### src/rtl/serial_arith_pkg.sv
// Shared definitions for the bit-serial arithmetic controllers:
// state encoding, operand width bounds and counter sizing.
package serial_arith_pkg;

    typedef enum logic [1:0] {
        IDLE = 2'd0,
        RUN  = 2'd1,
        DONE = 2'd2
    } state_t;

    localparam int WIDTH_MIN = 1;
    localparam int WIDTH_MAX = 32;

    // Bits needed to count 0..w-1, never less than one.
    function automatic int cnt_width(input int w);
        return (w <= 1) ? 1 : $clog2(w);
    endfunction

endpackage

### src/rtl/serial_adder_ctrl_full_adder.sv
// Single-bit full-adder cell shared by the serial controller.
module full_adder (
    input  logic a,
    input  logic b,
    input  logic ci,
    output logic s,
    output logic co
);

    assign s  = a ^ b ^ ci;
    assign co = (a & b) | (ci & (a ^ b));

endmodule

### src/rtl/serial_adder_ctrl.sv
// Bit-serial adder controller: one full-adder cell reused over WIDTH
// clocks, LSB first, with a start/busy/done handshake and abort.
module serial_adder_ctrl
    import serial_arith_pkg::*;
#(
    parameter int WIDTH = 8
) (
    input  logic             clk,
    input  logic             rst_n,
    input  logic             start,
    input  logic             abort,
    input  logic [WIDTH-1:0] a,
    input  logic [WIDTH-1:0] b,
    input  logic             cin,
    output logic             busy,
    output logic             done,
    output logic [WIDTH-1:0] sum,
    output logic             cout
);

    localparam int            CW   = cnt_width(WIDTH);
    localparam logic [CW-1:0] LAST = CW'(WIDTH - 1);

    if (WIDTH < WIDTH_MIN || WIDTH > WIDTH_MAX) begin : g_bad_width
        $error("serial_adder_ctrl: WIDTH out of range");
    end

    state_t           state_reg;
    logic [WIDTH-1:0] a_sr;
    logic [WIDTH-1:0] b_sr;
    logic             carry_reg;
    logic [CW-1:0]    cnt_reg;
    logic             busy_reg;
    logic             done_reg;
    logic [WIDTH-1:0] sum_reg;
    logic             cout_reg;

    logic             cell_s;
    logic             cell_c;
    logic [WIDTH-1:0] res_next;

    full_adder u_fa (
        .a  (a_sr[0]),
        .b  (b_sr[0]),
        .ci (carry_reg),
        .s  (cell_s),
        .co (cell_c)
    );

    // Partial result: the cell sum enters at the MSB and earlier bits move
    // right. Only WIDTH-1 bits ever need storing, since the final bit goes
    // straight from the cell into the result register.
    if (WIDTH == 1) begin : g_res_w1
        assign res_next = cell_s;
    end else begin : g_res_wn
        logic [WIDTH-2:0] res_sr;

        assign res_next = {cell_s, res_sr};

        // Shift the partial result once per processed bit.
        always_ff @(posedge clk or negedge rst_n) begin
            if (!rst_n) begin
                res_sr <= '0;
            end else if (state_reg == RUN && !abort) begin
                res_sr <= res_next[WIDTH-1:1];
            end
        end
    end

    // Sequencer: operand capture, per-bit shifting, completion and abort.
    always_ff @(posedge clk or negedge rst_n) begin
        if (!rst_n) begin
            state_reg <= IDLE;
            a_sr      <= '0;
            b_sr      <= '0;
            carry_reg <= 1'b0;
            cnt_reg   <= '0;
            busy_reg  <= 1'b0;
            done_reg  <= 1'b0;
            sum_reg   <= '0;
            cout_reg  <= 1'b0;
        end else begin
            case (state_reg)
                IDLE: begin
                    done_reg <= 1'b0;
                    if (start) begin
                        a_sr      <= a;
                        b_sr      <= b;
                        carry_reg <= cin;
                        cnt_reg   <= '0;
                        busy_reg  <= 1'b1;
                        state_reg <= RUN;
                    end
                end
                RUN: begin
                    if (abort) begin
                        busy_reg  <= 1'b0;
                        state_reg <= IDLE;
                    end else begin
                        a_sr      <= a_sr >> 1;
                        b_sr      <= b_sr >> 1;
                        carry_reg <= cell_c;
                        if (cnt_reg == LAST) begin
                            sum_reg   <= res_next;
                            cout_reg  <= cell_c;
                            busy_reg  <= 1'b0;
                            done_reg  <= 1'b1;
                            state_reg <= DONE;
                        end else begin
                            cnt_reg <= cnt_reg + 1'b1;
                        end
                    end
                end
                DONE: begin
                    done_reg  <= 1'b0;
                    state_reg <= IDLE;
                end
                default: begin
                    busy_reg  <= 1'b0;
                    done_reg  <= 1'b0;
                    state_reg <= IDLE;
                end
            endcase
        end
    end

    assign busy = busy_reg;
    assign done = done_reg;
    assign sum  = sum_reg;
    assign cout = cout_reg;

endmodule

### config.mk
export PLATFORM = ihp-sg13g2
export DESIGN_NAME = serial_adder_ctrl
export DESIGN_NICKNAME = d
export VERILOG_FILES = /design/src/rtl/serial_arith_pkg.sv /design/src/rtl/serial_adder_ctrl_full_adder.sv /design/src/rtl/serial_adder_ctrl.sv
export SDC_FILE = /design/constraint.sdc
export NUM_CORES = 1
export LEC_CHECK = 0
export BUFFER_PORTS_ARGS = -buffer_cell sg13g2_buf_4
export CORE_ASPECT_RATIO = 1.2
export CORE_MARGIN = 22
export CORE_UTILIZATION = 50
export DETAILED_ROUTE_END_ITERATION = 10
export HOLD_SLACK_MARGIN = 0.06
export PLACE_DENSITY_LB_ADDON = 0.2
export SETUP_SLACK_MARGIN = 0.5
export SYNTH_ARGS = -nofsm -noshare
export SYNTH_HDL_FRONTEND = slang
export SYNTH_SLANG_ARGS = --single-unit
### constraint.sdc
create_clock -name clk -period 1.8 [get_ports clk]
set_clock_uncertainty 0.1 [all_clocks]
set_input_delay 0.36 -clock clk [delete_from_list [all_inputs] [get_ports clk]]
set_output_delay 0.36 -clock clk [all_outputs]
set_load 0.05 [all_outputs]
---- Word-level counts from Yosys, hierarchy flattened ----
Index checks and enable logic that the tools add are counted.
cells by class
  add/sub/neg operators ................... 1
  equality and inequality tests ........... 8
  multiplexer cells ....................... 24
  bitwise logic cells ..................... 7
  reduce and logical (&&, ||, !) cells .... 10
operators by type and width
  kind                 number
  $mux 8               4
  $pmux 8 s2           2
  $mux 3               3
  $reduce_and 3->1     3
  $mux 1               8
  $mux 2               3
  $ne 2x2->1 const B   3
  $pmux 3 s2           1
  $pmux 2 s2           1
  $reduce_and 2->1     2
  $reduce_and 4->1     1
  $add 3x1->3 const B  1
  $eq 3x3->1 const B   1
  $ne 3x2->1 const B   1
  $pmux 1 s3           1
  $and 1x1->1          2
  $eq 2x1->1 const B   1
  $eq 2x2->1 const B   1
  $logic_not 2->1      1
  $ne 2x1->1 const B   1
  $not 1->1            2
  $pmux 1 s2           1
  $reduce_bool 2->1    1
  $xor 1x1->1          2
  other kinds (3)      3
storage, ports and cells
  register bits ........................... 40
  output and inout port bits .............. 11
  logic and storage cells ................. 60

---- Depth between registers and ports, before layout ----
Gate-level depths: netlist of the first run.
  word-level depth ........................ 5
  gate-level depth with buffers ........... 6
  mapped depth without buffers ............ 4

---- Cells and area by module ----
A second synthesis of the first run with hierarchy kept.
second synthesis, totals
  cell total of the unflattened synthesis .. 137
  area, all modules ....................... 3372.9 um^2
modules (own cells, without submodules)
  module             instances  cells an instance  area an instance (um^2)  sequential area each (um^2)
  serial_adder_ctrl  1          132                3320.2                   1959.6
  full_adder         1          5                  52.6                     0.0

---- Least setup slack after synthesis of the first run ----
Ideal clock, no wire load.
  kind .................................... input port to flip-flop
  from .................................... input port abort
  to ...................................... register sum_reg[0], in the netlist sum[0]
  library setup time ...................... 0.123 ns
  data arrival time ....................... 0.893 ns
  data required time ...................... 1.577 ns
  slack ................................... 0.684 ns
  stages .................................. 5
  path buffers ............................ 1
  cell sequence ........................... nand2b_2 > nor2_2 > and2_1 > buf_8 > mux2_1
between the ends
  longest elaborated chain between the ends .. 2
ends and longest elaborated chain
  item                               line                      source
  from (decl)                        serial_adder_ctrl.sv:11   input logic abort,
  $not 1->1 (no source line)         --
  $reduce_and 3->1 (no source line)  --
  to (signal assigned)               serial_adder_ctrl.sv:104  sum_reg <= res_next;
  to (decl)                          serial_adder_ctrl.sv:35   logic [WIDTH-1:0] sum_reg;
Every way passes these cells.
A chain may end at the register's enable or synchronous reset.

---- Worst setup path after layout of the first run ----
  from .................................... register state_reg[1]
  to ...................................... register a_sr[0]
between the ends
  longest elaborated chain between the ends .. 3
  elaborated cells between the ends (all ways) .. 7
  classes of those cells .................. eq/ne: 3; mux: 1; reduce/logical: 3
ends and longest elaborated chain
  item                                                              line                      source
  from (decl)                                                       serial_adder_ctrl.sv:28   state_t state_reg;
  from (signal assigned)                                            serial_adder_ctrl.sv:73   state_reg <= IDLE;
  from (signal assigned)                                            serial_adder_ctrl.sv:92   state_reg <= RUN;
  from (signal assigned)                                            serial_adder_ctrl.sv:98   state_reg <= IDLE;
  $eq 2x1->1 or $logic_not 2->1 (tied branches)                     serial_adder_ctrl.sv:83   case (state_reg)
  $ne 2x2->1 (no source line) or $reduce_bool 2->1 (tied branches)  --
  $reduce_and 3->1 (no source line)                                 --
  to (signal assigned)                                              serial_adder_ctrl.sv:100  a_sr <= a_sr >> 1;
  to (decl)                                                         serial_adder_ctrl.sv:29   logic [WIDTH-1:0] a_sr;
Several ways; a longest one is shown, not always the timed one.

==> summary.md, run 1 <==
| Metric | Value |
|---|---|
| Pins Over Slew Limit | 0 |
| Syn_nets | 157 |
| Dpl hpwl | 4030 µm |
| Critical Path Sink Type | flop |
| First-pass GRT wire length | 7960 µm |
| FF+latch count, synth | 40 |
| Vias | 1,069 |
| # setup viols final | 0 |
| Final Critical Period | 1.21 ns |
| DR iter-0 viols | 51 |
| Critical path's top delay family | buffers and inverters |
| Crit path arrival time | 1.22 ns |
| TritonCTS clock tree | built |
| Routability cong. | 0.499 |
| Row cnt | 23 |
| Synth warnings | 1 |
| 1st-pass router iterations | 4 |
| Final period util | 67.2% |
| Initial antenna violation count | 0 |
| Clock latency on the worst-skew pair | 0.22 ns |
| Via density per instance | 5.84 |
| Post-synthesis instance area | 3320 µm² |
| Slew @ Worst Pin | 0.252 ns |
| DR WL/cell | 27.6 µm |
| Register area share after synthesis | 59.0% |
| Total GRT Usage | 4.85% |
| Max stage delay on crit path | 0.26 ns |
| Largest net degree at the start of global routing | 9 |
| TritonCTS Buffers | 9 |
| HP Class | input pin to flop |
| CP max FO | 8 |
| Avg Cell Area, Syn | 24.4 µm² |
| Clock Tree Buf Depth | 2 |
| Final hold vios | 0 |
| Slew headroom | 90.0% |
| Post-CTS setup buffers | 0 |
| # clock sinks | 40 |
| DRC Markers | 0 |
| Cells after synthesis | 136 |
| Max-fanout violation count | 0 |
| Multi-input logic area | 1190 µm² |
| I/O Pins | 32 |
| DIE WIDTH | 118 µm |
| Initial Util | 51.7% |
| Die height | 133 µm |
| Total length of routed wires | 5060 µm |
| Status | completed |
| CP Data Required Time | 1.81 ns |
| Placed cell area | 3720 µm² |
| Hold buffers post-CTS | 0 |
| Register Area | 1960 µm² |
| FMAX | 826 MHz |
| Yosys cell types | 24 |
| Core area | 6430 µm² |
| Port bufs | 31 |
| Buf+Inv Stages, Crit Path | 2 |
| Lkg Pwr | 188 nW |
| Design Area, Final | 3850 µm² |
| # diodes | 0 |
| Peak supply drop | 0.00373 V |
| Layout Nets | 206 |
| Final worst slack | 0.590 ns |
| Worst hold slack | 0.201 ns |
| Area Overhead vs Synth | 16.0% |
| Fill count | 320 |
| GRT overflow | 0 |
| TAP cells | 0 |
| Die ar. | 15,800 µm² |
| Crit path top cell by count | buf_1 |
| Via count of the first global-routing pass | 1,182 |
| RSZ-0062 raised after global routing | false |
| CP Cell Sequence | nand2b_2 > buf_1 > buf_1 > mux2_2 > nand2_1 > o21ai_1 |
| Share of post-route cells with drive strength above 1 | 29.0% |
| CTS Root Cell | buf_4 |
| Startpoint Class | flop |
| DP Worst Slack | 0.426 ns |
| Max cap viols | 0 |
| P per Cell Area | 633 nW/µm² |
| CTS resizes | 0 |
| Register clock-pin slew on the reported worst setup and hold paths | 0.04 ns |
| Routed Antenna Nets | 0 |
| H-tree Lvls | 3 |
| Final TNS setup | 0 ns |
| Critical path class | flop to flop |
| CP max stage cell | dfrbpq_1 |
## final cells by class
cell class,count,share of cell area [%]
clock buffers,9,3.39
inverters,5,0.707
multi-input cells,85,30.9
flip-flops and latches,40,50.9
repair buffers,44,14.2
## path summary, 6_finish.rpt
| path | start | end | slack, ns | cells after the start |
|---|---|---|---|---|
| min in group asynchronous | rst_n | g_res_wn.res_sr[4] | 0.25 | 1 |
| worst min-delay path | a[7] | a_sr[7] | 0.20 | 3 |
| max in group asynchronous | rst_n | a_sr[3] | 1.07 | 2 |
| worst min register to register | a_sr[7] | a_sr[7] | 0.21 | 2 |
| worst max-delay path | state_reg[1] | a_sr[0] | 0.59 | 6 |
| worst max register to register | state_reg[1] | a_sr[0] | 0.59 | 6 |
## cells in the mapped netlist, drive strengths merged
| cell type | count | share of area [%] |
|---|---|---|
| mux2 | 41 | 23 |
| dfrbpq | 40 | 59 |
| nand2 | 8 | 1.7 |
| a21oi | 6 | 1.8 |
| buf | 6 | 4.4 |
| nand2b | 6 | 2.0 |
| o21ai | 6 | 1.6 |
| inv | 5 | 0.82 |
| nor2 | 4 | 0.98 |
| nor3 | 3 | 0.82 |
| xnor2 | 3 | 1.3 |
| and2 | 2 | 0.55 |
| a21o | 1 | 0.38 |
| and3 | 1 | 0.38 |
| and4 | 1 | 0.44 |
| nand3 | 1 | 0.27 |
| nand3b | 1 | 0.38 |
| or2 | 1 | 0.27 |
## metal layers
| layer | routed length, µm | GRT usage, % | vias to the layer above |
|---|---|---|---|
| Metal1 | - | - | 600 |
| Metal2 | 2920 | 13.1 | 459 |
| Metal3 | 2090 | 7.09 | 10 |
| Metal4 | 50 | 0 | 0 |
| Metal5 | 0 | 0 | - |
## tightest hold or removal path: stages
cell     delay (ns)
buf_4          0.06
nand2_1        0.03
o21ai_1        0.04
## cell families after synthesis
kind of cell | share of synthesized area [%]
xor gates and xnor gates | 1.31
muxes | 22.8
DFF | 59.0
AOI/OAI and AO/OA | 3.83
buffers and inverters | 5.19
and+or+nand+nor | 7.81
## cells in the final DEF (no fill, tap or decap), drive strengths merged
master / netlist / final
buf: 6 / 53
mux2: 41 / 41
dfrbpq: 40 / 40
nand2: 8 / 8
o21ai: 6 / 6
a21oi: 6 / 6
nand2b: 6 / 6
inv: 5 / 5
nor2: 4 / 4
nor3: 3 / 3
xnor2: 3 / 3
and2: 2 / 2
and3: 1 / 1
or2: 1 / 1
nand3: 1 / 1
a21o: 1 / 1
nand3b: 1 / 1
and4: 1 / 1
## stage by stage
stage          utilization, %  total power [mW]  std cells
2_1_floorplan               -              1.99        136
3_3_place_gp             57.9              2.07        174
3_5_place_dp             57.9              2.09        174
4_1_cts                  59.9              2.46        183
5_1_grt                  59.9              2.54        183
6_report                 59.9              2.44        183
## power breakdown
part           switching (mW)  total (mW)  internal, mW
combinational           0.160       0.417         0.257
sequential              0.112        1.66          1.55
clock                   0.180       0.363         0.183
(Power assumes the default switching activity.)
==> inputs of run 2 (changes only) <==
Settings changed: ABC_AREA from default to 1.
Clock period 1.8 ns to 1.25 ns, I/O delays scaled along.
==> run 2 against run 1 <==
Area after synthesis up 1.6%. Largest power group unchanged. Global-route usage up 0.67 points. Sequential share of layout area down 8.1 points. Via count up 45%. Register-to-register slack worse by 0.32 ns.
==> summary.md, run 2 <==
| Metric | Value |
|---|---|
| GRT overflow | 0 |
| P_int | 2.85 mW |
| First-pass GRT wire length | 9670 µm |
| CP Cell Sequence | buf_1 > nor2_2 > nand2_2 > nand2_2 > buf_8 > buf_8 > nor2_2 > a21oi_2 |
| # setup viols final | 0 |
| P per Cell Area | 798 nW/µm² |
| CTS Root Cell | buf_4 |
| Final period util | 78.2% |
| Initial antenna violation count | 0 |
| Critical Path Sink Type | flop |
| Sequential power share | 62.2% |
| Die height | 134 µm |
| Worst hold slack | 0.0915 ns |
| Syn_nets | 223 |
| Final Critical Period | 0.977 ns |
| Dpl hpwl | 4260 µm |
| Yosys cell types | 19 |
| Final hold vios | 0 |
| RSZ-0062 raised after global routing | true |
| Peak supply drop | 0.00507 V |
| Status | completed |
| DR iter-0 viols | 114 |
| Vias | 1,554 |
| Post-synthesis instance area | 3370 µm² |
| TAP cells | 0 |
| Slew headroom | 90.2% |
| Final Power | 3.70 mW |
| Total length of routed wires | 6050 µm |
| Clock Tree Buf Depth | 2 |
| Initial Util | 51.8% |
| Net Sw Power | 0.848 mW |
| Critical path's top delay family | buffers and inverters |
| Lkg Pwr | 157 nW |
| Most frequent cell after synthesis | dfrbpq_1 |
| Multi-input logic area | 1300 µm² |
| Core area | 6510 µm² |
| DRC Markers | 0 |
| # clock sinks | 40 |
| I/O Pins | 32 |
| Commonest cells after routing, fill and taps aside | 35 x buf_1, 31 x buf_4, 27 x dfrbpq_1 |
| H-tree Lvls | 3 |
| FMAX | 1020 MHz |
| Power share of the combinational group | 20.9% |
| Synth top cells by count | 40 x dfrbpq_1, 30 x nand2_1, 24 x nor2_1 |
| # diodes | 0 |
| Register clock-pin slew on the reported worst setup and hold paths | 0.04 ns |
| Routability cong. | 0.509 |
| Critical path class | flop to flop |
| CP max stage cell | dfrbpq_2 |
| Register area share after synthesis | 58.1% |
| Fill count | 305 |
| Max-fanout violation count | 0 |
| Largest net degree at the start of global routing | 9 |
| Clk network pwr share | 17.0% |
| Routed Antenna Nets | 0 |
| Layout Nets | 304 |
| Die ar. | 15,900 µm² |
| Share of post-route cells with drive strength above 1 | 40.6% |
| Synth warnings | 1 |
| Via density per instance | 5.40 |
| Pins Over Slew Limit | 0 |
| Yosys top cell area share | 58.1% |
| Area Overhead vs Synth | 37.3% |
| Sw frac | 22.9% |
| Most used DFF post-synth | dfrbpq_1 |
| Max cap viols | 0 |
| HP Class | input pin to flop |
| Max stage delay on crit path | 0.20 ns |
| Row cnt | 23 |
| 1st-pass router iterations | 4 |
| DIE WIDTH | 119 µm |
| Clock latency on the worst-skew pair | 0.23 ns |
| Slew @ Worst Pin | 0.246 ns |
| DR WL/cell | 21.0 µm |
| Port bufs | 31 |
| Avg Cell Area, Syn | 16.7 µm² |
| Most common cell after layout, fill and taps aside | buf_1 |
| Final TNS setup | 0 ns |
| Hold buffers post-CTS | 0 |
| Buf+Inv Stages, Crit Path | 3 |
| Crit path arrival time | 0.99 ns |
| Total GRT Usage | 5.52% |
| CP Data Required Time | 1.26 ns |
| Register Area | 1980 µm² |
| TritonCTS clock tree | built |
| FF+latch count, synth | 40 |
| Cells after synthesis | 202 |
| Startpoint Class | flop |
| Via count of the first global-routing pass | 1,614 |
| Top cells by area, synth | dfrbpq_1 58%, nand2_1 6.5%, o21ai_1 6.2% |
| TritonCTS Buffers | 9 |
| Cell taking the most area after synthesis | dfrbpq_1 |
| CP max FO | 8 |
## run 2: cell types whose count changed after synthesis, moves of 5 or more
| cell | previous run | this run |
|---|---|---|
| nand2_1 | 8 | 30 |
| mux2_2 | 8 | 0 |
| nor2_1 | 3 | 24 |
| mux2_1 | 33 | 0 |
| inv_1 | 5 | 16 |
| a21oi_1 | 5 | 21 |
| nand2_2 | 0 | 5 |
| o21ai_1 | 6 | 23 |
| nand3_1 | 1 | 8 |
| nand2b_1 | 4 | 12 |
## run 2: worst min-delay path, delay by kind of cell
family | cells | cell delay, ns
buf+inv | 1 | 0.06
simple gates | 1 | 0.04
compound gates | 1 | 0.04
## run 2: logic make-up (layout without fill, tap and decap cells)
| family | count (synthesis) | count (layout) | share of synthesized area (%) |
|---|---|---|---|
| simple gates | 87 | 87 | 21.0 |
| compound gates | 47 | 47 | 13.1 |
| flops | 40 | 40 | 58.1 |
| buf+inv | 26 | 112 | 6.99 |
| xor+xnor | 2 | 2 | 0.860 |
## run 2: layout make-up
class | instances | area share, %
Sequential cell | 40 | 42.8
Inverter | 17 | 2.43
Multi-Input combinational cell | 136 | 28.0
Timing Repair Buffer | 79 | 22.9
Clock buffer | 16 | 3.92
## run 2: path summary, 6_finish.rpt
path                                    startpoint                 end  slack (ns)  cells past startpoint
min in group asynchronous                    rst_n             a_sr[3]        0.12                      1
max in group asynchronous                    rst_n              sum[3]        0.62                      2
worst max-delay path                  state_reg[0]             b_sr[4]        0.27                      8
worst min register to register  g_res_wn.res_sr[4]  g_res_wn.res_sr[4]        0.19                      2
worst max register to register        state_reg[0]             b_sr[4]        0.27                      8
worst min-delay path                          a[7]             a_sr[7]        0.09                      3
## run 2: power groups by stage
stage / Sequential (mW) / Clock (mW) / Combinational [mW]
after detailed placement: 2.30 / 0 / 0.592
final: 2.30 / 0.627 / 0.771
after floorplan: 2.31 / 0 / 0.396
after global placement: 2.30 / 0 / 0.576
after CTS: 2.30 / 0.638 / 0.713
after global routing: 2.32 / 0.685 / 0.853
## run 2: through the flow
step	setup WS, ns	util (%)	instance area, µm²	cells
6_report	0.273	71.2	4630	288
5_1_grt	0.216	71.2	4630	288
4_1_cts	0.276	69.5	4520	282
3_5_place_dp	0.129	60.2	3920	246
3_3_place_gp	0.164	60.2	3920	246
2_1_floorplan	0.341	-	3440	202
## run 2: repair_timing
| item | in CTS | in global routing |
|---|---|---|
| pin swaps | 8 | 8 |
| setup endpoints to repair | 51 | 51 |
| setup buffers | 20 | 6 |
| gates cloned | 0 | 0 |
| resized for setup | 54 | 14 |
## run 2: routing by layer
metal	wire (µm)	up-vias	global-route usage (%)
Metal1	-	846	-
Metal2	3510	693	15.0
Metal3	2470	15	8.02
Metal4	75	0	0
Metal5	0	-	0
